--- src/rtl/aes_pkg.sv ---
// rtl/aes_pkg.sv - shared widths, block type and assembly-state enum for the AES block packer
package aes_pkg;
  localparam int WORD_W          = 32;
  localparam int BLOCK_W         = 128;
  localparam int WORDS_PER_BLOCK = 4;

  typedef logic [BLOCK_W-1:0] block_t;

  typedef enum logic [1:0] {W0, W1, W2, W3} asm_state_t;
endpackage

--- src/rtl/aes_block_fifo.sv ---
// rtl/aes_block_fifo.sv - synchronous FIFO of completed 128-bit blocks with push/pop/count
module aes_block_fifo
  import aes_pkg::*;
#(
  parameter int DEPTH = 2
) (
  input  logic       clk,
  input  logic       rst,
  input  logic       clear,
  input  logic       push,
  input  block_t     push_data,
  input  logic       pop,
  output block_t     head,
  output logic [2:0] count
);
  localparam int PW = (DEPTH > 1) ? $clog2(DEPTH) : 1;

  block_t          mem [2**PW];
  logic [PW-1:0]   rd_ptr;
  logic [PW-1:0]   wr_ptr;
  logic            loaded;
  logic            do_push;
  logic            do_pop;

  function automatic logic [PW-1:0] next_ptr(input logic [PW-1:0] p);
    return (p == PW'(DEPTH - 1)) ? '0 : p + 1'b1;
  endfunction

  // A pop frees the head slot in the same edge, so a full FIFO can take a push alongside it.
  assign do_pop  = pop && (count != 3'd0);
  assign do_push = push && ((count != 3'(DEPTH)) || do_pop);

  always_ff @(posedge clk) begin
    if (rst) begin
      rd_ptr <= '0;
      wr_ptr <= '0;
      count  <= 3'd0;
      loaded <= 1'b0;
    end else if (clear) begin
      rd_ptr <= '0;
      wr_ptr <= '0;
      count  <= 3'd0;
    end else begin
      if (do_push) begin
        wr_ptr <= next_ptr(wr_ptr);
        loaded <= 1'b1;
      end
      if (do_pop) begin
        rd_ptr <= next_ptr(rd_ptr);
      end
      case ({do_push, do_pop})
        2'b10:   count <= count + 3'd1;
        2'b01:   count <= count - 3'd1;
        default: count <= count;
      endcase
    end
  end

  always_ff @(posedge clk) begin
    if (!rst && !clear && do_push) begin
      mem[wr_ptr] <= push_data;
    end
  end

  // Storage is not reset; the head reads zero until the first block has been written.
  assign head = loaded ? mem[rd_ptr] : '0;
endmodule

--- src/rtl/aes_block_packer.sv ---
// rtl/aes_block_packer.sv - packs 32-bit upstream words big-endian into 128-bit AES blocks
module aes_block_packer #(
  parameter int NUM_BLOCKS      = 2,
  parameter int WORDS_PER_BLOCK = 4
) (
  input  logic         hclk,
  input  logic         hrst,
  input  logic         word_valid,
  input  logic [31:0]  word_data,
  output logic         word_ready,
  input  logic         clear,
  output logic         blk_valid,
  output logic [127:0] blk_data,
  input  logic         blk_ready,
  output logic         partial,
  output logic [2:0]   blk_count
);
  import aes_pkg::*;

  localparam asm_state_t LAST = asm_state_t'(2'(WORDS_PER_BLOCK - 1));

  asm_state_t                  state;
  asm_state_t                  state_next;
  logic [BLOCK_W-WORD_W-1:0]   asm_q;
  logic                        word_accept;
  logic                        blk_push;
  logic                        buf_full;
  block_t                      push_block;

  assign buf_full    = (blk_count == 3'(NUM_BLOCKS));
  assign word_accept = word_valid && word_ready;
  assign blk_push    = word_accept && (state == LAST);
  // The final word completes the block directly, so the assembly register is free next cycle.
  assign push_block  = {asm_q, word_data};
  assign blk_valid   = (blk_count != 3'd0);

  always_ff @(posedge hclk) begin
    if (hrst) begin
      state <= W0;
    end else if (clear) begin
      state <= W0;
    end else begin
      state <= state_next;
    end
  end

  always_comb begin
    state_next = state;
    if (word_accept) begin
      case (state)
        W0: state_next = W1;
        W1: state_next = W2;
        W2: state_next = W3;
        W3: state_next = W0;
      endcase
    end
  end

  // word_ready depends only on registered state, never on blk_ready.
  always_comb begin
    word_ready = 1'b1;
    partial    = 1'b0;
    if ((state == LAST) && buf_full) begin
      word_ready = 1'b0;
    end
    if (state != W0) begin
      partial = 1'b1;
    end
  end

  always_ff @(posedge hclk) begin
    if (hrst) begin
      asm_q <= '0;
    end else if (word_accept && !clear) begin
      asm_q <= {asm_q[BLOCK_W-2*WORD_W-1:0], word_data};
    end
  end

  aes_block_fifo #(
    .DEPTH(NUM_BLOCKS)
  ) u_fifo (
    .clk      (hclk),
    .rst      (hrst),
    .clear    (clear),
    .push     (blk_push),
    .push_data(push_block),
    .pop      (blk_ready),
    .head     (blk_data),
    .count    (blk_count)
  );
endmodule

--- config.mk ---
export PLATFORM = asap7
export DESIGN_NAME = aes_block_packer
export DESIGN_NICKNAME = d
export VERILOG_FILES = /design/src/rtl/aes_pkg.sv /design/src/rtl/aes_block_fifo.sv /design/src/rtl/aes_block_packer.sv
export SDC_FILE = /design/constraint.sdc
export NUM_CORES = 1
export LEC_CHECK = 0
export ABC_AREA = 1
export BUFFER_PORTS_ARGS = -buffer_cell BUFx2_ASAP7_75t_R
export CAP_MARGIN = 10
export CORE_ASPECT_RATIO = 0.9
export CORE_MARGIN = 1
export CORE_UTILIZATION = 60
export CORNER = WC
export DETAILED_ROUTE_END_ITERATION = 6
export GPL_TIMING_DRIVEN = 0
export HOLD_SLACK_MARGIN = 6.0
export PLACE_DENSITY = 0.81
export SYNTH_ARGS = -nofsm -noshare
export SYNTH_HDL_FRONTEND = slang
export SYNTH_SLANG_ARGS = --single-unit
export TNS_END_PERCENT = 10
--- constraint.sdc ---
# times in ps, capacitances in fF
create_clock -name hclk -period 1143 [get_ports hclk]
set_input_delay 0 -clock hclk [delete_from_list [all_inputs] [get_ports hclk]]
set_output_delay 0 -clock hclk [all_outputs]
set_load 1 [all_outputs]
Yosys cells after proc, flatten, opt, wreduce, memory -nomap -nowiden
Memories as Yosys holds them, arrays and structs flattened. A register that Yosys moved wholly into a read port is not among the register bits.
Cells that the tools add are included.
{ "totals": {"regBits": 104, "ramBits": 256, "output_inout_bits": 134, "word_cells": 47, "mem_count": 1} }
{ "mem_list": {"columns": ["memory", "words", "width", "read_ports", "rd_clocked_by_memory_dff", "write_ports", "line", "text"], "rows": [
  ["u_fifo.mem", 2, 128, 1, 1, 1, "aes_block_fifo.sv:18", "block_t mem [2**PW];"]
]} }
{ "op_classes": {"add_sub_neg": 4, "eq_ne": 7, "mux": 11, "bitwise_logic": 1, "n_reduce_logical": 17} }
{ "ops": {"columns": ["op", "count"], "rows": [
  ["$mux W128", 1],
  ["$logic_and A1 B1 Y1", 8],
  ["$mux W1", 8],
  ["$pmux W2 S4", 1],
  ["$eq A2 B2 Y1 const B", 3],
  ["$pmux W3 S2", 1],
  ["$eq A2 B1 Y1 const B", 2],
  ["$reduce_bool A2 Y1", 2],
  ["$add A3 B1 Y3 const B", 1],
  ["$eq A3 B2 Y1 const B", 1],
  ["$ne A3 B2 Y1 const B", 1],
  ["$reduce_bool A3 Y1", 1],
  ["$sub A3 B1 Y3 const B", 1],
  ["$add A1 B1 Y1 const B", 2],
  ["$logic_not A1 Y1", 2],
  ["$logic_not A2 Y1", 1],
  ["$reduce_and A2 Y1", 1],
  ["$reduce_or A2 Y1", 1],
  ["$logic_or A1 B1 Y1", 1],
  ["$not A1 Y1", 1]
]} }

Logic depth before layout (Yosys ltp)
Gate-level depths: netlist of run 1.
{ "depth": {"depth_word": 9, "mapped_depth": 9, "ltp_nobuf": 7} }

Cells and area by module
From an unflattened synthesis of run 1, not the netlist that was laid out.
{ "hier_totals": {"cells_unflattened": 1983, "hier_area_um2": 257.497} }
{ "by_module_without_submodules": {"columns": ["mod", "n_inst", "cells_per_inst", "area_each_um2", "seq_area_each_um2"], "rows": [
  ["aes_block_fifo", 1, 1427, 180.836, 76.691],
  ["aes_block_packer", 1, 556, 76.662, 28.577]
]} }

Worst setup path after synthesis of run 1
No wires, ideal clock.
{ "synth_timing": {"path_kind": "register to register", "from": "register state[1]", "to": "memory u_fifo.mem[1][35] in the netlist's numbering", "arrival_ps": 379.5, "setup_slack_ps": 735.3, "stages_incl_launch_ff": 9, "n_path_buf": 2, "period_less_slack_ps": 407.7, "path_cell_list": "DFFHQNx1 > NOR2x2 > NAND2x1 > NOR2x2 > AND3x4 > BUFx12f > BUFx6f > NAND2x1 > OA21x2"} }
{ "synth_between": {"elab_chain_len": 9} }
{ "synth_lines": {"columns": ["element", "line", "text"], "rows": [
  ["start, declared", "aes_block_packer.sv:22", "asm_state_t state;"],
  ["start signal, assigned", "aes_block_packer.sv:43", "state <= state_next;"],
  ["$eq A2 B2 Y1 *", "aes_block_packer.sv:32, aes_block_packer.sv:63", null],
  ["$logic_and A1 B1 Y1", "aes_block_packer.sv:63", "if ((state == LAST) && buf_full) begin"],
  ["$mux W1", "aes_block_packer.sv:63", null],
  ["$logic_and A1 B1 Y1", "aes_block_packer.sv:31", "assign word_accept = word_valid && word_ready;"],
  ["$logic_and A1 B1 Y1 *", "aes_block_packer.sv:32", "assign blk_push = word_accept && (state == LAST);"],
  ["$logic_and A1 B1 Y1 *", "aes_block_fifo.sv:31", "assign do_push = push && ((count != 3'(DEPTH)) || do_pop);"],
  ["$logic_and A1 B1 Y1 *", "aes_block_fifo.sv:60", "if (!rst && !clear && do_push) begin"],
  ["$mux W1 *", "aes_block_fifo.sv:60", null],
  ["$mux W1 (not written as such) *", "aes_block_fifo.sv:61", "mem[wr_ptr] <= push_data;"],
  ["end, declared", "aes_block_fifo.sv:18", null]
]} }
Mark *: on every way between the ends. The rest lies on a longest branch, timed or not.

==> impl_metrics.toml, run 1 <==
[sta]
fmax_ghz = 1.81
skew_ps = 10.7
report.final.slew_viol_count = 0
period_share_pct = 48.4
hold_viol = 0
min_period_ps = 553
finalSetupTns_ps = 0
worst_pin_slew_ps = 119
setup_viol = 0
rsz0062_at_grt = "no"
relSlewSlack_pct = 62.7

[clock_tree]
cts_setup_buffers = 0
clockRootBuffer = "BUFx4"
cts_max_level = 2
cts.sinks = 361
clk_latency_ps = 145
cts_buffers = 43
path_clk_slew_ps = 22
tritoncts = "done"
cts.repair.resized = 0
clk_path_buf_depth = 3

[detailed_routing]
drtIter0Drc = 316
vias_per_cell = 7.24
via_count = 17111
avgRoutedWirePerCell_um = 2.25
drc = 0
wl_um = 5320
drt.antenna.violating_nets = 0
dr.pass1.iters = 4

[logic_synthesis]
ys_ff_latch = 361
ys_seq_area_share_pct = 44.7
synth_ff_type = "DFFHQNx1"
syn_area_per_cell_um2 = 0.132
synth_area_um2 = 235
synthDistinctLibCells = 28
syn_inst = 1777
synth_fp_nets = 1814
ys_warn_count = 1
synth_async_sr_flop_share_pct = 0

[final_layout]
diodes = 0
area_delta_synth_final_pct = 17.7
final_cell_mix = "BUFx2 (602), DFFHQNx1 (361), NAND2x1 (231), AO21x1 (225), INVx1 (138)"
final_area_um2 = 277
finish.utilization_pct = 71.3
fin_nets = 2239
drive_gt1_share_pct = 44.7
nFillCells = 1920
final_common_cell = "BUFx2"

[pwr]
p_leak_nw = 4120
power.density_nw_per_um2 = 2110
ir_drop_uv = 1080

[critical_path]
r2r-start = "u_fifo.count[2]$_SDFFE_PP0P_"
crit_chain = "BUFx2 > BUFx2 > BUFx2 > NAND2x1 > OA211x2 > BUFx2 > BUFx2"
critPathTopFamily = "buffers and inverters"
cp-end-kind = "output port"
cp_data_required_time_ps = 1143
max_stage_delay_ps = 85
path_class = "reg -> out"
arrival_ps = 553
cp_slowest_cell = "BUFx2"
crit_path_frequent_cell = "BUFx2"
cp-start-kind = "flip-flop"
critPathBufInv = 5
worstPathMaxFanout = 10

[global_routing]
grt_max_degree = 12
grt_usage_pct = 13.3
grt_pass1_wl_um = 8190
first_global_vias = 15763
overflow = 0

[worst_hold_path]
hold_path_class = "in -> reg"
hp-start = "blk_ready"

[floorplanning]
initial_core_util_pct = 60.6
die_w_um = 22.9
placementRows = 69
die_h_um = 20.8
die-area_um2 = 475
core_area_um2 = 388
ios = 171

[placement]
dpl.hpwl_um = 3690
placed_area_um2 = 252
place_congestion = 0.599
portBuffers = 169

[outcome]
status = "finished, final reports clean"

[job]
cap_viol_max_count = 0
worst register-to-register path, stage delays in order (launching register included):
cell      delay (ps)
DFFHQNx1         112
NAND2x2           39
NOR2x2            29
NOR2x2            41
AND3x4            54
BUFx12f           32
BUFx2             56
AO21x1            45
BUFx2             31
stage by stage:
stage	setup WS [ps]	hold slack (ps)	instances	power [W]
final	590	11.5	2364	0.000584
after CTS	594	6.25	2363	0.000582
after global routing	574	10.5	2364	0.000595
after global placement	709	44.0	2084	0.000358
after detailed placement	701	44.2	2084	0.000359
after floorplan	735	12.7	1777	0.000351
Yosys cell counts (2+ instances only):
cell type	n	area share, %
DFFHQNx1	361	45
NAND2x1	231	8.6
AO21x1	225	8.4
BUFx2	209	6.5
INVx1	138	2.6
OA21x2	130	5.6
OA211x2	128	6.3
AOI21x1	100	5.0
OAI21x1	100	5.0
NOR2x1	68	2.5
BUFx6f	19	1.2
BUFx4f	18	0.89
BUFx3	16	0.59
BUFx12f	5	0.56
NOR2x2	5	0.31
AND3x1	3	0.11
BUFx4	3	0.13
NAND3x1	3	0.20
AND3x4	2	0.17
INVx2	2	0.050
INVx3	2	0.062
NAND2x2	2	0.12
XOR2x2	2	0.14
layout make-up:
type,count,area (um2),share of cell area (%)
sequential,361,105,38.0
buffer,270,23.1,8.35
timing repair buffer,380,27.7,10.0
inverter,142,6.30,2.27
clock buffer,69,10.0,3.61
tap,138,4.02,1.45
multi-input combinational,1004,101,36.3
cell families (layout without fill, tap and decap cells):
| logic type | Yosys count | in the layout | synth area share (%) |
|---|---|---|---|
| buffers and inverters | 412 | 861 | 12.5 |
| AO/OA/AOI/OAI | 683 | 683 | 30.3 |
| XOR/XNOR | 2 | 2 | 0.136 |
| AND/OR/NAND/NOR | 319 | 319 | 12.3 |
| flip-flops | 361 | 361 | 44.7 |
sequential cells by signal (all words and copies together), names as in the netlist, named ones only:
| name | count |
|---|---|
| u_fifo.wr_ptr | 1 |
| u_fifo.count | 3 |
| u_fifo.mem | 256 |
| asm_q | 96 |
| u_fifo.loaded | 1 |
| u_fifo.rd_ptr | 1 |
| state | 2 |
power by group:
part | internal (W) | switching (W)
Sequential | 0.000306 | 0.0000121
Combinational | 0.0000200 | 0.0000158
Clock | 0.000125 | 0.000100
Total | 0.000452 | 0.000128
routing by layer:
| metal | up-vias | wire (um) | track usage [%] |
|---|---|---|---|
| M4 | 192 | 522 | 2.83 |
| M6 | 0 | 0 | 0 |
| M7 | - | 0 | 0 |
| M5 | 2 | 161 | 2.77 |
| M2 | 9216 | 2010 | 31.5 |
| M1 | 6612 | - | - |
| M3 | 1089 | 2620 | 27.3 |
timing repair:
| item | 4_1_cts | 5_1_grt |
|---|---|---|
| hold endpoints to repair | 169 | 1 |
| hold buffers | 210 | 1 |
| setup endpoints to repair | 0 | 0 |
path summary, 6_finish.rpt:
check / slack, ps / depth (start not counted) / to
min reg2reg: 79 / 1 / u_fifo.mem[0][106]$_DFFE_PP_
max: 590 / 7 / blk_data[26]
max reg2reg: 681 / 8 / u_fifo.mem[0][24]$_DFFE_PP_
min: 11 / 7 / u_fifo.rd_ptr$_SDFFE_PP0P_
(Power assumes the default switching activity.)
==> run 2: changes to the inputs <==
==> constraint.sdc (replaced) <==
# times in ps, capacitances in fF
create_clock -name hclk -period 520 [get_ports hclk]
set_input_delay 0 -clock hclk [delete_from_list [all_inputs] [get_ports hclk]]
set_output_delay 0 -clock hclk [all_outputs]
set_load 1 [all_outputs]
==> impl_metrics.toml, run 2 (synthesis results as in run 1) <==
[global_routing]
grt_pass1_wl_um = 8190
grt_usage_pct = 13.3
overflow = 0
grt_max_degree = 12
first_global_vias = 15767

[sta]
setup_viol = 0
relSlewSlack_pct = 63.2
min_period_ps = 504
skew_ps = 9.65
rsz0062_at_grt = "yes"
hold_viol = 0
fmax_ghz = 1.98
worst_pin_slew_ps = 118
period_share_pct = 96.9
report.final.slew_viol_count = 0

[critical_path]
critPathCapture = "blk_data[26]"
r2r_cells = 8
path_class = "reg -> out"
cp-end-kind = "output port"
cp_data_required_time_ps = 520
cp-start-kind = "flip-flop"
r2r_end = "u_fifo.mem[0][24]$_DFFE_PP_"
r2r-start = "u_fifo.count[2]$_SDFFE_PP0P_"
arrival_ps = 504
reg2reg_slack_ps = 58
worstPathMaxFanout = 10

[pwr]
power.density_nw_per_um2 = 4600
swShare_pct = 22.0
internal_power_w = 0.000993
comb_power_share_pct = 6.4
seqPwrFrac_pct = 54.8
p_leak_nw = 4170
clock_power_share_pct = 38.8
report.power.total_w = 0.00128
ir_drop_uv = 2190
p_sw_w = 0.000282

[detailed_routing]
dr.pass1.iters = 4
wl_m2_um = 2020
drc = 0
drtIter0Drc = 289
wl_um = 5330
vias_per_cell = 7.27
via_count = 17181
wl_m4_um = 525
drt.antenna.violating_nets = 0
avgRoutedWirePerCell_um = 2.25
dr_wl_m3_um = 2620

[final_layout]
regMostFlops = "u_fifo.mem"
final_common_cell = "BUFx2"
diodes = 0
final_cell_mix = "BUFx2 (585), DFFHQNx1 (361), NAND2x1 (231), AO21x1 (225), INVx1 (138)"
top_regs = "u_fifo.mem x256, asm_q x96, u_fifo.count x3"
area_delta_synth_final_pct = 18.2
final_cells = 2364
largest_reg_flops = 256
drive_gt1_share_pct = 44.7
fin_nets = 2239

[clock_tree]
cts.sinks = 361
cts_buffers = 43
clockRootBuffer = "BUFx4"
cts_max_level = 2
tritoncts = "done"
path_clk_slew_ps = 22
clk_latency_ps = 144
clk_path_buf_depth = 3

[placement]
portBuffers = 169
dpl.hpwl_um = 3690
place_congestion = 0.599
dp.cells = 2084

[worst_hold_path]
hp-start = "blk_ready"
hold_path_class = "in -> reg"

[floorplanning]
initial_core_util_pct = 60.6
core_area_um2 = 388
ios = 171
placementRows = 69
die_h_um = 20.8
die_w_um = 22.9
die-area_um2 = 475

[outcome]
status = "finished, final reports clean"

[job]
cap_viol_max_count = 0
[run 2: cell types whose count changed in the layout (fill, tap and decap cells not counted)]
cell,before,now
BUFx12f,5,6
BUFx6f,19,29
BUFx3,16,20
BUFx2,602,585
BUFx4f,26,28
[run 2: critical path, cell delays in order, from the launching register on]
cell and delay [ps]:
DFFHQNx1 74, BUFx2 37, BUFx4f 54, BUFx6f 52, NAND2x1 19, OA211x2 55
BUFx2 31, BUFx2 30
[run 2: layout make-up]
class,count,area [um2]
multi-input cells,1004,101
fillers,1904,110
clock buffers,69,10.0
plain buffers,270,24.2
well taps,138,4.02
repair buffers,380,27.7
flip-flops and latches,361,105
inverters,142,6.30
[run 2: what timing repair did]
item | CTS | global route
pin swaps | 0 | 0
setup endpoints to repair | 120 | 110
gates resized for setup | 24 | 18
hold buffers | 210 | 1
setup buffers | 0 | 0
hold endpoints to repair | 169 | 1
[run 2: power groups by stage]
stage          clock network, W  logic [W]  registers, W
5_1_grt                0.000516  0.0000854      0.000702
4_1_cts                0.000494  0.0000804      0.000701
3_3_place_gp                  0  0.0000613      0.000722
3_5_place_dp                  0  0.0000624      0.000722
6_report               0.000496  0.0000817      0.000701
2_1_floorplan                 0  0.0000513      0.000715
[run 2: metal layers]
layer  global-route usage [%]  vias up  share of wire (%)
M7                          0        -                  0
M6                          0        0                  0
M5                       2.77        0                3.0
M4                       2.77      200                9.9
M3                       27.3     1071                 49
M2                       31.5     9298                 38
M1                          -     6612                  -
[run 2: worst min path at each step]
stage	to	slack, ps	depth (start not counted)
detailed placement	u_fifo.mem[1][10]$_DFFE_PP_	44	2
global route	u_fifo.rd_ptr$_SDFFE_PP0P_	11	7
finish	u_fifo.rd_ptr$_SDFFE_PP0P_	12	7
global placement	u_fifo.mem[0][9]$_DFFE_PP_	44	2
CTS	u_fifo.mem[0][1]$_DFFE_PP_	6	6
floorplan	u_fifo.mem[0][0]$_DFFE_PP_	13	1
[run 2: metrics by stage]
step	setup TNS, ps	hold slack (ps)	utilization, %	setup slack (ps)	area, um2
after floorplan	0	12.7	-	112	235
after global placement	0	44.0	64.8	85.9	252
after detailed placement	0	44.2	64.8	77.8	252
after CTS	0	6.25	71.4	3.29	277
after global routing	-23.7	10.5	71.6	-2.95	278
final	0	11.9	71.6	15.9	278
==> run 3: changes to the inputs <==
--- a/config.mk
+++ b/config.mk
@@ -18,5 +18,7 @@
 export PLACE_DENSITY = 0.81
 export SYNTH_ARGS = -nofsm -noshare
 export SYNTH_HDL_FRONTEND = slang
+export SYNTH_HIERARCHICAL = 1
+export SYNTH_MINIMUM_KEEP_SIZE = 0
 export SYNTH_SLANG_ARGS = --single-unit
 export TNS_END_PERCENT = 10
==> impl_metrics.toml, run 3 <==
[critical_path]
cp-start-kind = "flip-flop"
worstPathMaxFanout = 7
cp_data_required_time_ps = 622
arrival_ps = 615
cp-end-kind = "flip-flop"
path_class = "reg -> reg"

[logic_synthesis]
ys_seq_area_share_pct = 40.9
synth_ff_type = "DFFHQNx1"
syn_area_per_cell_um2 = 0.130
synth_area_leaders = "DFFHQNx1 (41%), NAND2x1 (8.9%), BUFx2 (6.3%)"
ys_ff_latch = 361
synth_top_area_share_pct = 40.9
synth_area_um2 = 257
synth_async_sr_flop_share_pct = 0
yosys.area.top_type = "DFFHQNx1"
ys_warn_count = 33
yosysMostFrequentCell = "DFFHQNx1"
syn_inst = 1983
synth_commonest_cells = "DFFHQNx1 (361), NAND2x1 (262), INVx1 (236)"
synthDistinctLibCells = 24
synth_fp_nets = 2020

[pwr]
p_leak_nw = 4450
power.density_nw_per_um2 = 4170
ir_drop_uv = 3420

[worst_hold_path]
hold_path_class = "in -> reg"

[final_layout]
nFillCells = 2095
diodes = 0
multi_input_area_um2 = 116
final_cell_mix = "BUFx2 (540), DFFHQNx1 (361), NAND2x1 (254), INVx1 (231), OA21x2 (133)"
seqCellArea_um2 = 105
drive_gt1_share_pct = 40.0
top_regs = "u_fifo/mem x256, asm_q x96, u_fifo/count x3"
largest_reg_flops = 256
regMostFlops = "u_fifo/mem"
fin_nets = 2383
area_delta_synth_final_pct = 15.8
final_common_cell = "BUFx2"

[detailed_routing]
drt.antenna.violating_nets = 0
drtIter0Drc = 369
dr.pass1.iters = 6
avgRoutedWirePerCell_um = 2.24
vias_per_cell = 7.09
via_count = 17736
wl_m4_um = 547
wl_m2_um = 2100
dr_wl_m3_um = 2810
drc = 0
wl_um = 5610
routed.top_layer = "M6"

[global_routing]
grt_usage_pct = 13.0
grt_pass1_wl_um = 8600
first_global_vias = 16472
grt_max_degree = 24
overflow = 0

[placement]
dpl.hpwl_um = 3950
portBuffers = 170
place_congestion = 0.593

[clock_tree]
clockRootBuffer = "BUFx8"
clk_path_buf_depth = 3
cts.sinks = 361
tritoncts = "done"
cts_buffers = 21
path_clk_slew_ps = 26
cts_max_level = 1
clk_latency_ps = 128

[sta]
finalSetupTns_ps = 0
hold_viol = 0
report.final.slew_viol_count = 0
min_period_ps = 514
hold_slack_ps = 16.5
rsz0062_at_grt = "yes"
relSlewSlack_pct = 59.9
skew_ps = 12.5
fmax_ghz = 1.95
setup_viol = 0
worst_pin_slew_ps = 128
period_share_pct = 98.8

[job]
cap_viol_max_count = 0

[floorplanning]
initial_core_util_pct = 60.9
die_h_um = 21.7
placementRows = 72
ios = 171
core_area_um2 = 423
die-area_um2 = 516
die_w_um = 23.8

[outcome]
status = "finished, final reports clean"
[run 3: cell types whose count changed after synthesis, sizes merged, moves of 2 or more]
cell / delta
AOI21: +3
INV: +95
BUF: +14
AO21: -95
AND3: -4
OAI21: +2
NAND3: +94
NAND2: +29
AND2: +2
NOR2: +60
OA21: +3
[run 3: critical path, stage by stage (launching register included)]
cell      delay (ps)
DFFHQNx1          81
BUFx6f            36
INVx6             12
NOR3x2            19
AOI21x1           33
AND2x4            38
INVx4             11
AOI21x1           29
NAND2x1           26
OR2x6             53
BUFx16f           38
BUFx12f           42
NAND2x1           18
OA21x2            34
[run 3: worst paths after layout]
path | from | endpoint | slack [ps] | cells past startpoint
hold / removal | word_data[19] | u_fifo/mem[0][19]$_DFFE_PP_ | 17 | 6
setup reg to reg | u_fifo/count[0]$_SDFFE_PP0P_ | u_fifo/mem[1][82]$_DFFE_PP_ | 6 | 13
setup / recovery | u_fifo/count[0]$_SDFFE_PP0P_ | u_fifo/mem[1][82]$_DFFE_PP_ | 6 | 13
hold reg to reg | u_fifo/loaded$_SDFFE_PP0P_ | u_fifo/loaded$_SDFFE_PP0P_ | 78 | 1
[run 3: logic make-up (layout without fill, tap and decap cells)]
group	Yosys count	after routing	share of synthesized area [%]
buf+inv	521	897	14.3
simple gates	503	503	20.0
compound gates	596	596	24.8
flops	361	361	40.9
xor+xnor	2	2	0.125
[run 3: cell type report]
cell class | count | area share (%)
Multi-Input combinational cell | 1101 | 39.0
Sequential cell | 361 | 35.3
Buffer | 281 | 9.11
Timing Repair Buffer | 343 | 8.65
Inverter | 237 | 3.56
Clock buffer | 34 | 2.83
Tap cell | 144 | 1.41
Clock inverter | 2 | 0.132
[run 3: routing by layer]
layer	global-route usage [%]	vias up
M4	2.05	150
M2	30.9	9614
M5	2.12	4
M3	27.7	975
M7	0	-
M6	0	0
M1	-	6993
[run 3: timing repair]
item	CTS	global route
cloned	4	0
hold buffers	146	0
endpoints found under the setup margin	379	364
setup buffers	21	3
pin swaps	4	3
hold endpoints to repair	112	0
gates resized for setup	52	22
[run 3: metrics by stage]
step / std cells / power, W / cell area, um2 / setup WS, ps / utilization [%]
after CTS: 2502 / 0.00124 / 298 / -15.4 / 70.4
after global placement: 2297 / 0.000764 / 274 / -130 / 64.8
after detailed placement: 2297 / 0.000765 / 274 / -134 / 64.8
after global routing: 2503 / 0.00127 / 298 / -3.02 / 70.5
final: 2503 / 0.00124 / 298 / 6.42 / 70.5
after floorplan: 1983 / 0.000750 / 258 / -59.2 / -
[run 3: where the power goes]
| group | total, W | switching, W | internal (W) |
|---|---|---|---|
| Clock | 0.000483 | 0.000220 | 0.000264 |
| Sequential | 0.000671 | 0.00000647 | 0.000664 |
| Combinational | 0.0000884 | 0.0000502 | 0.0000351 |
| Total | 0.00124 | 0.000276 | 0.000962 |
